<file path="config.mk">
export PLATFORM = ihp-sg13g2
export DESIGN_NAME = rr_handshake_arbiter
export DESIGN_NICKNAME = d
export VERILOG_FILES = /design/src/rtl/rr_handshake_arbiter_pkg.sv /design/src/rtl/rr_handshake_arbiter_picker.sv /design/src/rtl/rr_handshake_arbiter.sv
export SDC_FILE = /design/constraint.sdc
export NUM_CORES = 1
export LEC_CHECK = 0
export ABC_AREA = 1
export BUFFER_PORTS_ARGS = -buffer_cell sg13g2_buf_4
export CAP_MARGIN = 20
export CORE_AREA = 17 17 80 83
export CTS_CLUSTER_SIZE = 7
export DETAILED_ROUTE_END_ITERATION = 8
export DIE_AREA = 0 0 97 100
export PLACE_DENSITY_LB_ADDON = 0.08
export SETUP_SLACK_MARGIN = 0.5
export SYNTH_ARGS = -nofsm -noshare
export SYNTH_HDL_FRONTEND = slang
export SYNTH_HIERARCHICAL = 1
export SYNTH_SLANG_ARGS = --single-unit
</file>
<file path="constraint.sdc">
create_clock -name clk_i -period 3.3 [get_ports clk_i]
set_input_delay 0.66 -clock clk_i [delete_from_list [all_inputs] [get_ports clk_i]]
set_output_delay 0.66 -clock clk_i [all_outputs]
set_load 0.02 [all_outputs]
</file>
<file path="src/rtl/rr_handshake_arbiter_pkg.sv">
// Shared definitions for the round-robin handshake arbiter.
//   rr_state_t : arbiter FSM state (idle search / locked on a stalled offer).
//   rr_inc     : circular increment of a requester index modulo n.
package rr_handshake_arbiter_pkg;

  typedef enum logic [0:0] {
    StIdle   = 1'b0,
    StLocked = 1'b1
  } rr_state_t;

  // Next index after idx, wrapping to 0 at n.
  function automatic int unsigned rr_inc(int unsigned idx, int unsigned n);
    return (idx + 1 >= n) ? 0 : idx + 1;
  endfunction

endpackage

</file>
<file path="src/rtl/rr_handshake_arbiter_picker.sv">
// Circular find-first-set: returns the first asserted request at or after prio_i,
// wrapping modulo N_REQ.
//   req_i       : request vector
//   prio_i      : index with highest priority
//   grant_idx_o : selected index (prio_i when nothing is requested)
//   any_valid_o : at least one request asserted
module rr_priority_picker #(
  parameter int unsigned N_REQ = 4,
  parameter int unsigned IDX_W = $clog2(N_REQ)
) (
  input  logic [N_REQ-1:0] req_i,
  input  logic [IDX_W-1:0] prio_i,
  output logic [IDX_W-1:0] grant_idx_o,
  output logic             any_valid_o
);

  always_comb begin
    int         k;
    logic [IDX_W-1:0] k_idx;
    grant_idx_o = prio_i;
    any_valid_o = 1'b0;
    k           = 0;
    k_idx       = '0;
    for (int i = 0; i < int'(N_REQ); i++) begin
      k     = (int'(prio_i) + i) % int'(N_REQ);
      k_idx = IDX_W'(k);
      if (!any_valid_o && req_i[k_idx]) begin
        grant_idx_o = k_idx;
        any_valid_o = 1'b1;
      end
    end
  end

endmodule

</file>
<file path="src/rtl/rr_handshake_arbiter.sv">
// Round-robin arbiter sharing one valid/ready channel among N_REQ requesters.
// The grant is locked while an offer is stalled so valid/data stay stable until
// accepted. Forward path is combinational; intended to feed a flushable spill cell.
//   clk_i, rst_n_i : clock, asynchronous active-low reset
//   flush_i        : synchronous flush (drops lock, priority back to 0)
//   valid_i/data_i : per-requester offers, ready_o : per-requester accept (one-hot or 0)
//   valid_o/data_o : downstream offer, ready_i : downstream accept
//   grant_idx_o    : currently granted requester
module rr_handshake_arbiter
  import rr_handshake_arbiter_pkg::*;
#(
  parameter int unsigned N_REQ  = 4,
  parameter type         DATA_T = logic,
  parameter int unsigned IDX_W  = $clog2(N_REQ)
) (
  input  logic                     clk_i,
  input  logic                     rst_n_i,
  input  logic                     flush_i,
  input  logic  [N_REQ-1:0]        valid_i,
  output logic  [N_REQ-1:0]        ready_o,
  input  DATA_T [N_REQ-1:0]        data_i,
  output logic                     valid_o,
  input  logic                     ready_i,
  output DATA_T                    data_o,
  output logic  [IDX_W-1:0]        grant_idx_o
);

  rr_state_t        state_q, state_d;
  logic [IDX_W-1:0] prio_q, prio_d;
  logic [IDX_W-1:0] lock_idx_q, lock_idx_d;

  logic [IDX_W-1:0] sel_idx;
  logic             any_valid;
  logic             handshake;

  rr_priority_picker #(
    .N_REQ (N_REQ),
    .IDX_W (IDX_W)
  ) u_picker (
    .req_i       (valid_i),
    .prio_i      (prio_q),
    .grant_idx_o (sel_idx),
    .any_valid_o (any_valid)
  );

  // Outputs. valid_o depends only on valid_i/state/flush, never on ready_i.
  always_comb begin
    if (state_q == StLocked) begin
      grant_idx_o = lock_idx_q;
      valid_o     = valid_i[lock_idx_q] & ~flush_i;
    end else begin
      grant_idx_o = sel_idx;
      valid_o     = any_valid & ~flush_i;
    end
    data_o    = data_i[grant_idx_o];
    handshake = valid_o & ready_i;
    ready_o   = '0;
    if (handshake) begin
      ready_o[grant_idx_o] = 1'b1;
    end
  end

  always_comb begin
    state_d    = state_q;
    prio_d     = prio_q;
    lock_idx_d = lock_idx_q;
    if (flush_i) begin
      state_d = StIdle;
      prio_d  = '0;
    end else if (handshake) begin
      state_d = StIdle;
      prio_d  = IDX_W'(rr_inc(32'(grant_idx_o), N_REQ));
    end else if (state_q == StIdle && valid_o) begin
      state_d    = StLocked;
      lock_idx_d = grant_idx_o;
    end
    // A locked requester that drops valid keeps the lock until it completes or flush.
  end

  always_ff @(posedge clk_i or negedge rst_n_i) begin
    if (!rst_n_i) begin
      state_q    <= StIdle;
      prio_q     <= '0;
      lock_idx_q <= '0;
    end else begin
      state_q    <= state_d;
      prio_q     <= prio_d;
      lock_idx_q <= lock_idx_d;
    end
  end

  ready_onehot_a: assert property (@(posedge clk_i) disable iff (!rst_n_i)
    $onehot0(ready_o));

  // Upstream must hold valid on the locked requester until it is accepted.
  lock_valid_held_a: assert property (@(posedge clk_i) disable iff (!rst_n_i)
    (state_q == StLocked && !flush_i) |-> valid_i[lock_idx_q]);

  grant_stable_a: assert property (@(posedge clk_i) disable iff (!rst_n_i)
    (valid_o && !ready_i) |=> (flush_i || grant_idx_o == $past(grant_idx_o)));

endmodule

</file>
==> flow_summary_export.csv, run 1 <==
group,metric,value,unit
critical_path,crit_path_top_delay_cell,"sg13g2_nor2b_2",
yosys,synth_warnings,4,
sta,setup-violations-final,0,
floorplan,pin_count,20,
cts,ctsResizeCount,0,
placed_design,port_buffers,19,
routing,post-route-drc-count,0,
yosys,synth_fp_nets,118,
floorplan,die-width,97,um
floorplan,fp-row-count,16,
critical_path,timing.setup.critical_path_class,"input pin to primary output",
routing,detail_route.vias_per_cell,4.84,
routing,drtPass1Iterations,3,
floorplan,taps,0,
yosys,synth_seq_area_share,0.218,
routing,wl_metal4,0,um
routing,ant_nets,0,
sta,final_ws_setup,648,ps
sta,layout_worst_path_cycle_share,0.804,
critical_path,critical_path_arrival,1990,ps
global_route,grtUsageTotal,0.0339,
global_route,grt_pass1_vias,671,
routing,dr_wl_metal3,966,um
cts,cts-buffers-inserted,3,
layout,final_cell_mix,"36 x sg13g2_nand2_1, 19 x sg13g2_buf_4, 15 x sg13g2_nand3_1",
placed_design,dp.final_hpwl,1980,um
sta,maxClockFrequency,0.377,GHz
critical_path,setup.worst_path.start_class,"input pin",
cts,cts_hold_buffers,0,
layout,antenna_cells_inserted,0,
critical_path,path_max_fanout,4,
job,max_cap_viol_count,0,
yosys,ys_types,23,
sta,tightest_slew,239,ps
sta,setup_tns,0,ps
yosys,ys_ff_latch,5,
critical_path,timing.critical_path.cells,"buf_4 -> nand2_1 -> nand3_1 -> nand2_1 -> nor2b_2 -> nand3_1 -> nand2_1 -> xnor2_1 -> inv_1 -> o21ai_1 -> buf_2 -> buf_1 -> nor2_2 -> a22oi_1 -> nand3_1 -> buf_4",
floorplan,design.die.area,9700,um2
cts,ctsHtreeMaxLevel,1,
critical_path,required,2640,ps
sta,number_of_max_fanout_violations_in_the_final_report,0,
floorplan,core_area,3770,um2
yosys,library_cell_occupying_the_most_area_in_the_post_synthesis_netlist,"sg13g2_nand2_1",
layout,layout.cells.non_filler,134,
layout,layout-area-overhead-vs-synth,27.6,%
cts,cts_clock_pin_slew_for_the_worst_setup_and_hold_paths,30,ps
critical_path,worst_path_largest_cell_delay,130,ps
layout,layout.nets,147,
placed_design,number_of_placed_instances_with_taps_included,125,
layout,layout.core_utilization,0.380,
cts,clock-root-buffer,"sg13g2_buf_2",
cts,max-clock-path-buffers,2,
yosys,synth.area.top_cells,"sg13g2_nand2_1 23%, sg13g2_dfrbpq_1 22%, sg13g2_nand3_1 12%",
floorplan,initial_cell_density_of_the_core,0.298,
routing,drt-wirelength-per-cell,16.8,um
sta,final.min_clock_period,2650,ps
global_route,wire_length_of_the_first_global_routing_pass,3630,um
critical_path,critical-path-top-delay-family,"simple AND/OR/NAND/NOR gates",
yosys,synth_area,1120,um2
placed_design,place.gp.congestion,0.474,
sta,timing.max_slew.rel_slack,0.905,
critical_path,cp.buffers_inverters,5,
yosys,synthesis.area_per_instance,10.6,um2
routing,detail_route.wirelength.metal2,1290,um
routing,vias,648,
layout,final_layout_size_suffix_gt1_frac,0.246,
routing,routed_wl,2250,um
layout,layout_commonest_cell,"sg13g2_nand2_1",
yosys,synth_top_area_share,0.233,
global_route,grt_start_max_net_pins,9,
cts,clock_latency_reported_for_the_late_side_of_the_worst_skew_pair,140,ps
yosys,netlist_instances,106,
sta,slew_limit_fails,0,
routing,highest-signal-layer,"Metal3",
outcome,status,"completed",
cts,clkSinkCount,5,
global_route,grt-ovfl-total,0,
sta,skew,2.11,ps
placed_design,place_worst_setup_slack,592,ps
cts,tritoncts,"built",
critical_path,critical_path.endpoint_type,"primary output",
routing,initialDrtViolationCount,18,
sta,hold_violations,0,
sta,grt_setup_unrepaired,"no",
floorplan,chipHeight,100,um
global_route,number_of_antenna_violations_at_the_first_check_in_global_routing,0,
min_path,holdCritPathClass,"register to register",
==> worst paths after layout <==
| kind | start | endpoint | slack [ps] | cells past startpoint |
|---|---|---|---|---|
| worst max-delay path | valid_i[1] | data_o | 650 | 16 |
| min in group asynchronous | rst_n_i | lock_idx_q[1] | 710 | 1 |
| worst max register to register | prio_q[0] | prio_q[1] | 1450 | 17 |
| max in group asynchronous | rst_n_i | prio_q[0] | 2570 | 1 |
| worst min register to register | prio_q[0] | prio_q[0] | 330 | 2 |
| worst min-delay path | prio_q[0] | prio_q[0] | 330 | 2 |
==> area by class of cell <==
class	count	area, um2
Timing Repair Buffer	25	323
Multi-Input combinational cell	83	719
Clock buffer	3	27.2
Inverter	17	114
Sequential cell	5	245
Clock inverter	1	5.44
Fill cell	260	2340
==> worst min-delay path, stage by stage (launching register included) <==
cell,delay (ps)
sg13g2_dfrbpq_1,200
sg13g2_nand3_1,60
sg13g2_nand2_1,40
==> cells in the mapped netlist <==
| cell | count |
|---|---|
| sg13g2_a22oi_1 | 1 |
| sg13g2_inv_8 | 1 |
| sg13g2_o21ai_1 | 5 |
| sg13g2_nor2_1 | 5 |
| sg13g2_nor2b_2 | 1 |
| sg13g2_a21oi_2 | 1 |
| sg13g2_nand2_2 | 1 |
| sg13g2_nand3b_1 | 1 |
| sg13g2_inv_4 | 1 |
| sg13g2_inv_1 | 13 |
| sg13g2_nor2b_1 | 3 |
| sg13g2_nand3_1 | 15 |
| sg13g2_and2_1 | 3 |
| sg13g2_inv_2 | 2 |
| sg13g2_nand4_1 | 2 |
| sg13g2_nor3_1 | 1 |
| sg13g2_nor2_2 | 2 |
| sg13g2_dfrbpq_1 | 5 |
| sg13g2_xnor2_1 | 2 |
| sg13g2_nand2_1 | 36 |
| sg13g2_nand2b_1 | 3 |
| sg13g2_buf_16 | 1 |
| sg13g2_xor2_1 | 1 |
==> kinds of logic after synthesis <==
group,after synthesis,synth area share
compound gates,7,0.0630
xor+xnor,3,0.0388
buf+inv,18,0.142
flops,5,0.218
simple gates,73,0.538
==> routing by layer <==
layer	vias to the layer above	global-route usage
Metal3	0	0.0539
Metal5	-	0
Metal4	0	0
Metal1	390	-
Metal2	258	0.0863
==> metrics by stage <==
stage	area, um2	hold slack, ps
floorplan	1120	286
global placement	1360	329
detailed placement	1360	327
CTS	1390	338
global route	1430	352
finish	1430	331
==> what timing repair did <==
item,4_1_cts,5_1_grt
endpoints found under the hold margin,0,0
setup buffers,0,5
setup endpoints to repair,0,4
==> registers in the layout, indices dropped and copies added, names as in the netlist <==
name	flops
lock_idx_q	2
state_q	1
prio_q	2
Power of run 1 is not shown: default switching activity piles up to over one toggle a cycle in this logic, so the estimate is an artifact.
==> run 2: changes to the inputs <==
==> constraint.sdc (replaced) <==
create_clock -name clk_i -period 2.7 [get_ports clk_i]
set_input_delay 0.54 -clock clk_i [delete_from_list [all_inputs] [get_ports clk_i]]
set_output_delay 0.54 -clock clk_i [all_outputs]
set_load 0.02 [all_outputs]
==> run 2 against run 1 <==
Net effect:
- register-to-register slack lost 1100 ps
- utilization grew 17 points
- global-route usage grew 1.9 points
- final area increased by 46%
- clock skew rose by 5.3 ps
- flip-flop and latch count did not move
- critical path depth increased by 1
- highest routed layer is now Metal4
- hold slack lost 5.8 ps
- routed wire length is 54% higher
==> flow_summary_export.csv, run 2 (synthesis results as in run 1) <==
group,metric,value,unit
outcome,status,"completed",
critical_path,required,2160,ps
layout,fill_cells,236,
placed_design,place.gp.congestion,0.518,
sta,grt_setup_unrepaired,"yes",
global_route,wire_length_of_the_first_global_routing_pass,5550,um
placed_design,dp.final_hpwl,2080,um
cts,cts-buffers-inserted,3,
cts,clkSinkCount,5,
global_route,grt_pass1_vias,886,
critical_path,critical_path_arrival,1860,ps
layout,antenna_cells_inserted,0,
layout,largestRegisters,"lock_idx_q x2, prio_q x2, state_q x1",
critical_path,setup.worst_path.start_class,"input pin",
floorplan,design.die.area,9700,um2
layout,final_cell_mix,"46 x sg13g2_buf_1, 23 x sg13g2_nand2_1, 15 x sg13g2_nand3_1",
floorplan,pin_count,20,
global_route,grt-ovfl-total,0,
floorplan,die-width,97,um
cts,cts_clock_pin_slew_for_the_worst_setup_and_hold_paths,30,ps
sta,maxClockFrequency,0.416,GHz
critical_path,path_max_fanout,4,
floorplan,initial_cell_density_of_the_core,0.298,
floorplan,taps,0,
layout,final_layout_size_suffix_gt1_frac,0.328,
global_route,number_of_antenna_violations_at_the_first_check_in_global_routing,0,
routing,wl_metal4,355,um
global_route,grtUsageTotal,0.0527,
routing,ant_nets,0,
routing,detail_route.wirelength.metal2,1850,um
routing,drt-wirelength-per-cell,18.7,um
critical_path,worst_path_largest_cell_delay,130,ps
floorplan,core_area,3770,um2
sta,layout_worst_path_cycle_share,0.889,
critical_path,critical-path-top-delay-family,"simple AND/OR/NAND/NOR gates",
cts,clock_latency_reported_for_the_late_side_of_the_worst_skew_pair,150,ps
layout,multiInputGateArea,787,um2
critical_path,crit_path_top_delay_cell,"sg13g2_buf_2",
layout,layout_commonest_cell,"sg13g2_buf_1",
cts,clock-root-buffer,"sg13g2_buf_2",
placed_design,port_buffers,19,
routing,routed_wl,3470,um
critical_path,cp.buffers_inverters,6,
floorplan,chipHeight,100,um
critical_path,critical_path.most_common_cell,"sg13g2_nand3_1",
sta,setup-violations-final,0,
sta,number_of_max_fanout_violations_in_the_final_report,0,
floorplan,fp-row-count,16,
cts,tritoncts,"built",
routing,post-route-drc-count,0,
layout,register_area,245,um2
cts,max-clock-path-buffers,2,
job,max_cap_viol_count,0,
sta,setup_tns,0,ps
sta,slew_limit_fails,0,
routing,initialDrtViolationCount,66,
routing,detail_route.vias_per_cell,5.24,
sta,tightest_slew,201,ps
routing,drtPass1Iterations,4,
routing,dr_wl_metal3,1270,um
sta,skew,7.44,ps
sta,hold_violations,0,
critical_path,timing.setup.critical_path_class,"input pin to primary output",
routing,vias,975,
layout,layout-area-overhead-vs-synth,85.8,%
critical_path,timing.critical_path.cells,"buf_16 -> nand2_2 -> nand3_1 -> nand2_2 -> nor2b_2 -> nand3_1 -> nand2_1 -> xnor2_1 -> inv_1 -> o21ai_1 -> buf_2 -> inv_4 -> buf_1 -> nor2_2 -> a22oi_1 -> nand3_1 -> buf_4",
cts,cts_hold_buffers,0,
sta,final.min_clock_period,2400,ps
global_route,grt_start_max_net_pins,9,
layout,layout.nets,199,
min_path,holdCritPathClass,"register to register",
cts,ctsHtreeMaxLevel,1,
critical_path,ff2ff_setup_slack,360,ps
sta,timing.max_slew.rel_slack,0.920,
critical_path,critical_path.endpoint_type,"primary output",
## run 2: layout make-up
cell class | instances | area share
timing repair buffer | 77 | 0.433
multi-input combinational | 83 | 0.377
sequential | 5 | 0.117
inverter | 17 | 0.0565
clock buffer | 3 | 0.0130
clock inverter | 1 | 0.00261
## run 2: final timing paths
path | start | endpoint | cells past startpoint
max in group asynchronous | rst_n_i | prio_q[1] | 1
worst max-delay path | valid_i[3] | data_o | 17
worst min-delay path | prio_q[0] | prio_q[0] | 2
worst max register to register | prio_q[0] | prio_q[0] | 27
min in group asynchronous | rst_n_i | lock_idx_q[1] | 1
worst min register to register | prio_q[0] | prio_q[0] | 2
## run 2: routing by layer
layer | part of all wire | vias up | global-route usage
Metal3 | 0.36 | 55 | 0.0680
Metal2 | 0.53 | 423 | 0.152
Metal5 | 0 | - | 0
Metal4 | 0.10 | 0 | 0.00426
Metal1 | - | 497 | -
## run 2: through the flow
stage                     hold WS (ps)  instance area, um2  cells   util  setup WS [ps]
after CTS                          327                1930    174  0.513            388
after global routing               342                2090    186  0.553            147
after global placement             321                1380    125  0.366            255
after floorplan                    286                1140    106      -            409
final                              325                2090    186  0.553            299
after detailed placement           314                1380    125  0.366            248
## run 2: timing repair
item                       CTS  global route
resized for setup           23            13
setup buffers               45            12
setup endpoints to repair    7             9
pin swaps                   20            16
## run 2: tightest hold or removal path: stages, from the launching register on
cell             delay, ps
sg13g2_dfrbpq_1        200
sg13g2_nand3_1          60
sg13g2_nand2_1          40
Power of run 2 is left out for the same reason.
==> run 3: changes to the inputs <==
--- a/config.mk
+++ b/config.mk
@@ -12,7 +12,6 @@
 export CTS_CLUSTER_SIZE = 7
 export DETAILED_ROUTE_END_ITERATION = 8
 export DIE_AREA = 0 0 97 100
-export PLACE_DENSITY_LB_ADDON = 0.08
 export SETUP_SLACK_MARGIN = 0.5
 export SYNTH_ARGS = -nofsm -noshare
 export SYNTH_HDL_FRONTEND = slang
==> run 3 against run 2 <==
Net effect:
- register-to-register slack worse by 30 ps
- clock-buffer cell count unchanged
- first-iteration DRC count decreased by 7.6%
- global-route usage decreased by 0.67 points
- sequential share of layout area rose by 1.6 points
- setup slack worse by 24 ps
- utilization down 6.8 points
- maximum frequency fell by 1.0%
- clock skew is 6.2 ps lower
- non-clock buffer count is 26 lower
- die area unchanged
- flip-flop and latch count is the same
- critical endpoint is now ready_o[0]
- largest cell class is now multi-input combinational cells
==> flow_summary_export.csv, run 3 (synthesis results as in run 1) <==
group,metric,value,unit
floorplan,core_area,3770,um2
placed_design,place.gp.congestion,0.540,
sta,setup_tns,0,ps
global_route,wire_length_of_the_first_global_routing_pass,4840,um
floorplan,chipHeight,100,um
critical_path,critical_path.endpoint_type,"primary output",
sta,layout_worst_path_cycle_share,0.898,
global_route,grt_pass1_vias,786,
placed_design,place_worst_setup_slack,271,ps
sta,maxClockFrequency,0.412,GHz
floorplan,pin_count,20,
floorplan,initial_cell_density_of_the_core,0.298,
critical_path,path_max_fanout,3,
layout,layout_commonest_cell,"sg13g2_nand2_1",
cts,cts_hold_buffers,0,
placed_design,number_of_placed_instances_with_taps_included,125,
critical_path,setup.worst_path.start_class,"input pin",
cts,ctsHtreeMaxLevel,1,
placed_design,port_buffers,19,
cts,cts-buffers-inserted,3,
critical_path,critical_path_arrival,1890,ps
global_route,grt-ovfl-total,0,
layout,final_cell_mix,"25 x sg13g2_nand2_1, 23 x sg13g2_buf_1, 15 x sg13g2_nand3_1, 15 x sg13g2_buf_4, 14 x sg13g2_inv_1",
sta,final_ws_setup,275,ps
sta,timing.max_slew.rel_slack,0.915,
sta,setup-violations-final,0,
global_route,grtUsageTotal,0.0460,
routing,drt-wirelength-per-cell,18.4,um
cts,clkSinkCount,5,
critical_path,timing.setup.critical_path_class,"input pin to primary output",
layout,layout.nets,173,
routing,vias,829,
routing,dr_wl_metal3,1230,um
floorplan,fp-row-count,16,
layout,antenna_cells_inserted,0,
floorplan,taps,0,
placed_design,dp.final_hpwl,1970,um
routing,detail_route.wirelength.metal2,1570,um
global_route,grt_start_max_net_pins,9,
min_path,holdCritPathClass,"register to register",
layout,layout-area-overhead-vs-synth,63.0,%
layout,layout.cells.non_filler,160,
cts,clock_latency_reported_for_the_late_side_of_the_worst_skew_pair,140,ps
sta,tightest_slew,212,ps
floorplan,design.die.area,9700,um2
critical_path,ff2ff_setup_slack,330,ps
routing,detail_route.vias_per_cell,5.18,
critical_path,cell_count_of_the_worst_reg_to_reg_path,28,
critical_path,crit-reg2reg-capture,"prio_q[1]",
job,max_cap_viol_count,0,
sta,slew_limit_fails,0,
layout,fill_cells,247,
cts,max-clock-path-buffers,2,
routing,routed_wl,2950,um
critical_path,crit_start,"valid_i[0]",
critical_path,required,2160,ps
sta,skew,1.22,ps
cts,clock-root-buffer,"sg13g2_buf_2",
routing,initialDrtViolationCount,61,
layout,largestRegisters,"lock_idx_q x2, prio_q x2, state_q x1",
routing,wl_metal4,148,um
cts,tritoncts,"built",
cts,cts_clock_pin_slew_for_the_worst_setup_and_hold_paths,30,ps
outcome,status,"completed",
global_route,number_of_antenna_violations_at_the_first_check_in_global_routing,0,
critical_path,setup.worst_path.end,"ready_o[0]",
routing,ant_nets,0,
layout,final_layout_size_suffix_gt1_frac,0.350,
critical_path,regToRegStartpoint,"prio_q[0]",
sta,final.min_clock_period,2430,ps
sta,grt_setup_unrepaired,"yes",
sta,number_of_max_fanout_violations_in_the_final_report,0,
routing,post-route-drc-count,0,
sta,worst_hold_slack,318,ps
sta,hold_violations,0,
routing,drtPass1Iterations,4,
floorplan,die-width,97,um
[run 3: cell count changes in the layout (fill, tap and decap cells not counted), sizes merged]
cell / before / now
buf: 80 / 54
[run 3: layout make-up]
type / instances / area [um2] / area share
clock inverter: 1 / 5.44 / 0.00297
sequential: 5 / 245 / 0.134
clock buffer: 3 / 27.2 / 0.0149
timing repair buffer: 51 / 655 / 0.358
multi-input combinational: 83 / 780 / 0.426
inverter: 17 / 118 / 0.0644
[run 3: worst min path at each step]
| stage | endpoint | cells past startpoint | startpoint |
|---|---|---|---|
| after floorplan | lock_idx_q[1] | 2 | lock_idx_q[1] |
| after global placement | lock_idx_q[1] | 2 | lock_idx_q[1] |
| after detailed placement | prio_q[0] | 2 | prio_q[0] |
| after CTS | prio_q[0] | 2 | prio_q[0] |
| after global routing | prio_q[0] | 2 | prio_q[0] |
| final | lock_idx_q[1] | 2 | lock_idx_q[1] |
[run 3: what timing repair did]
| action | in CTS | in global routing |
|---|---|---|
| pin swaps | 17 | 13 |
| setup endpoints to repair | 6 | 8 |
| resized for setup | 18 | 8 |
| setup buffers | 23 | 8 |
[run 3: critical path: stages]
cell and delay [ps]:
sg13g2_buf_16 60, sg13g2_nand2_2 30, sg13g2_nand3_1 90, sg13g2_nand2_2 60, sg13g2_nor2b_2 110, sg13g2_nand3_1 110
sg13g2_buf_1 100, sg13g2_nand3_1 50, sg13g2_nand2_2 60, sg13g2_inv_4 30, sg13g2_o21ai_1 90, sg13g2_buf_1 90
sg13g2_buf_2 80, sg13g2_nor2_2 70, sg13g2_buf_2 90, sg13g2_nor2b_1 100, sg13g2_buf_4 110
[run 3: metrics by stage]
stage / utilization / area (um2)
2_1_floorplan: - / 1140
3_3_place_gp: 0.367 / 1380
3_5_place_dp: 0.367 / 1380
4_1_cts: 0.456 / 1720
5_1_grt: 0.485 / 1830
6_report: 0.485 / 1830
[run 3: metal layers]
layer   up-vias  global-route usage  share of wire
Metal5        -                   0              0
Metal4        0             0.00320          0.050
Metal3       20              0.0600           0.42
Metal2      361               0.133           0.53
Metal1      448                   -              -
Power of run 3 is left out for the same reason.
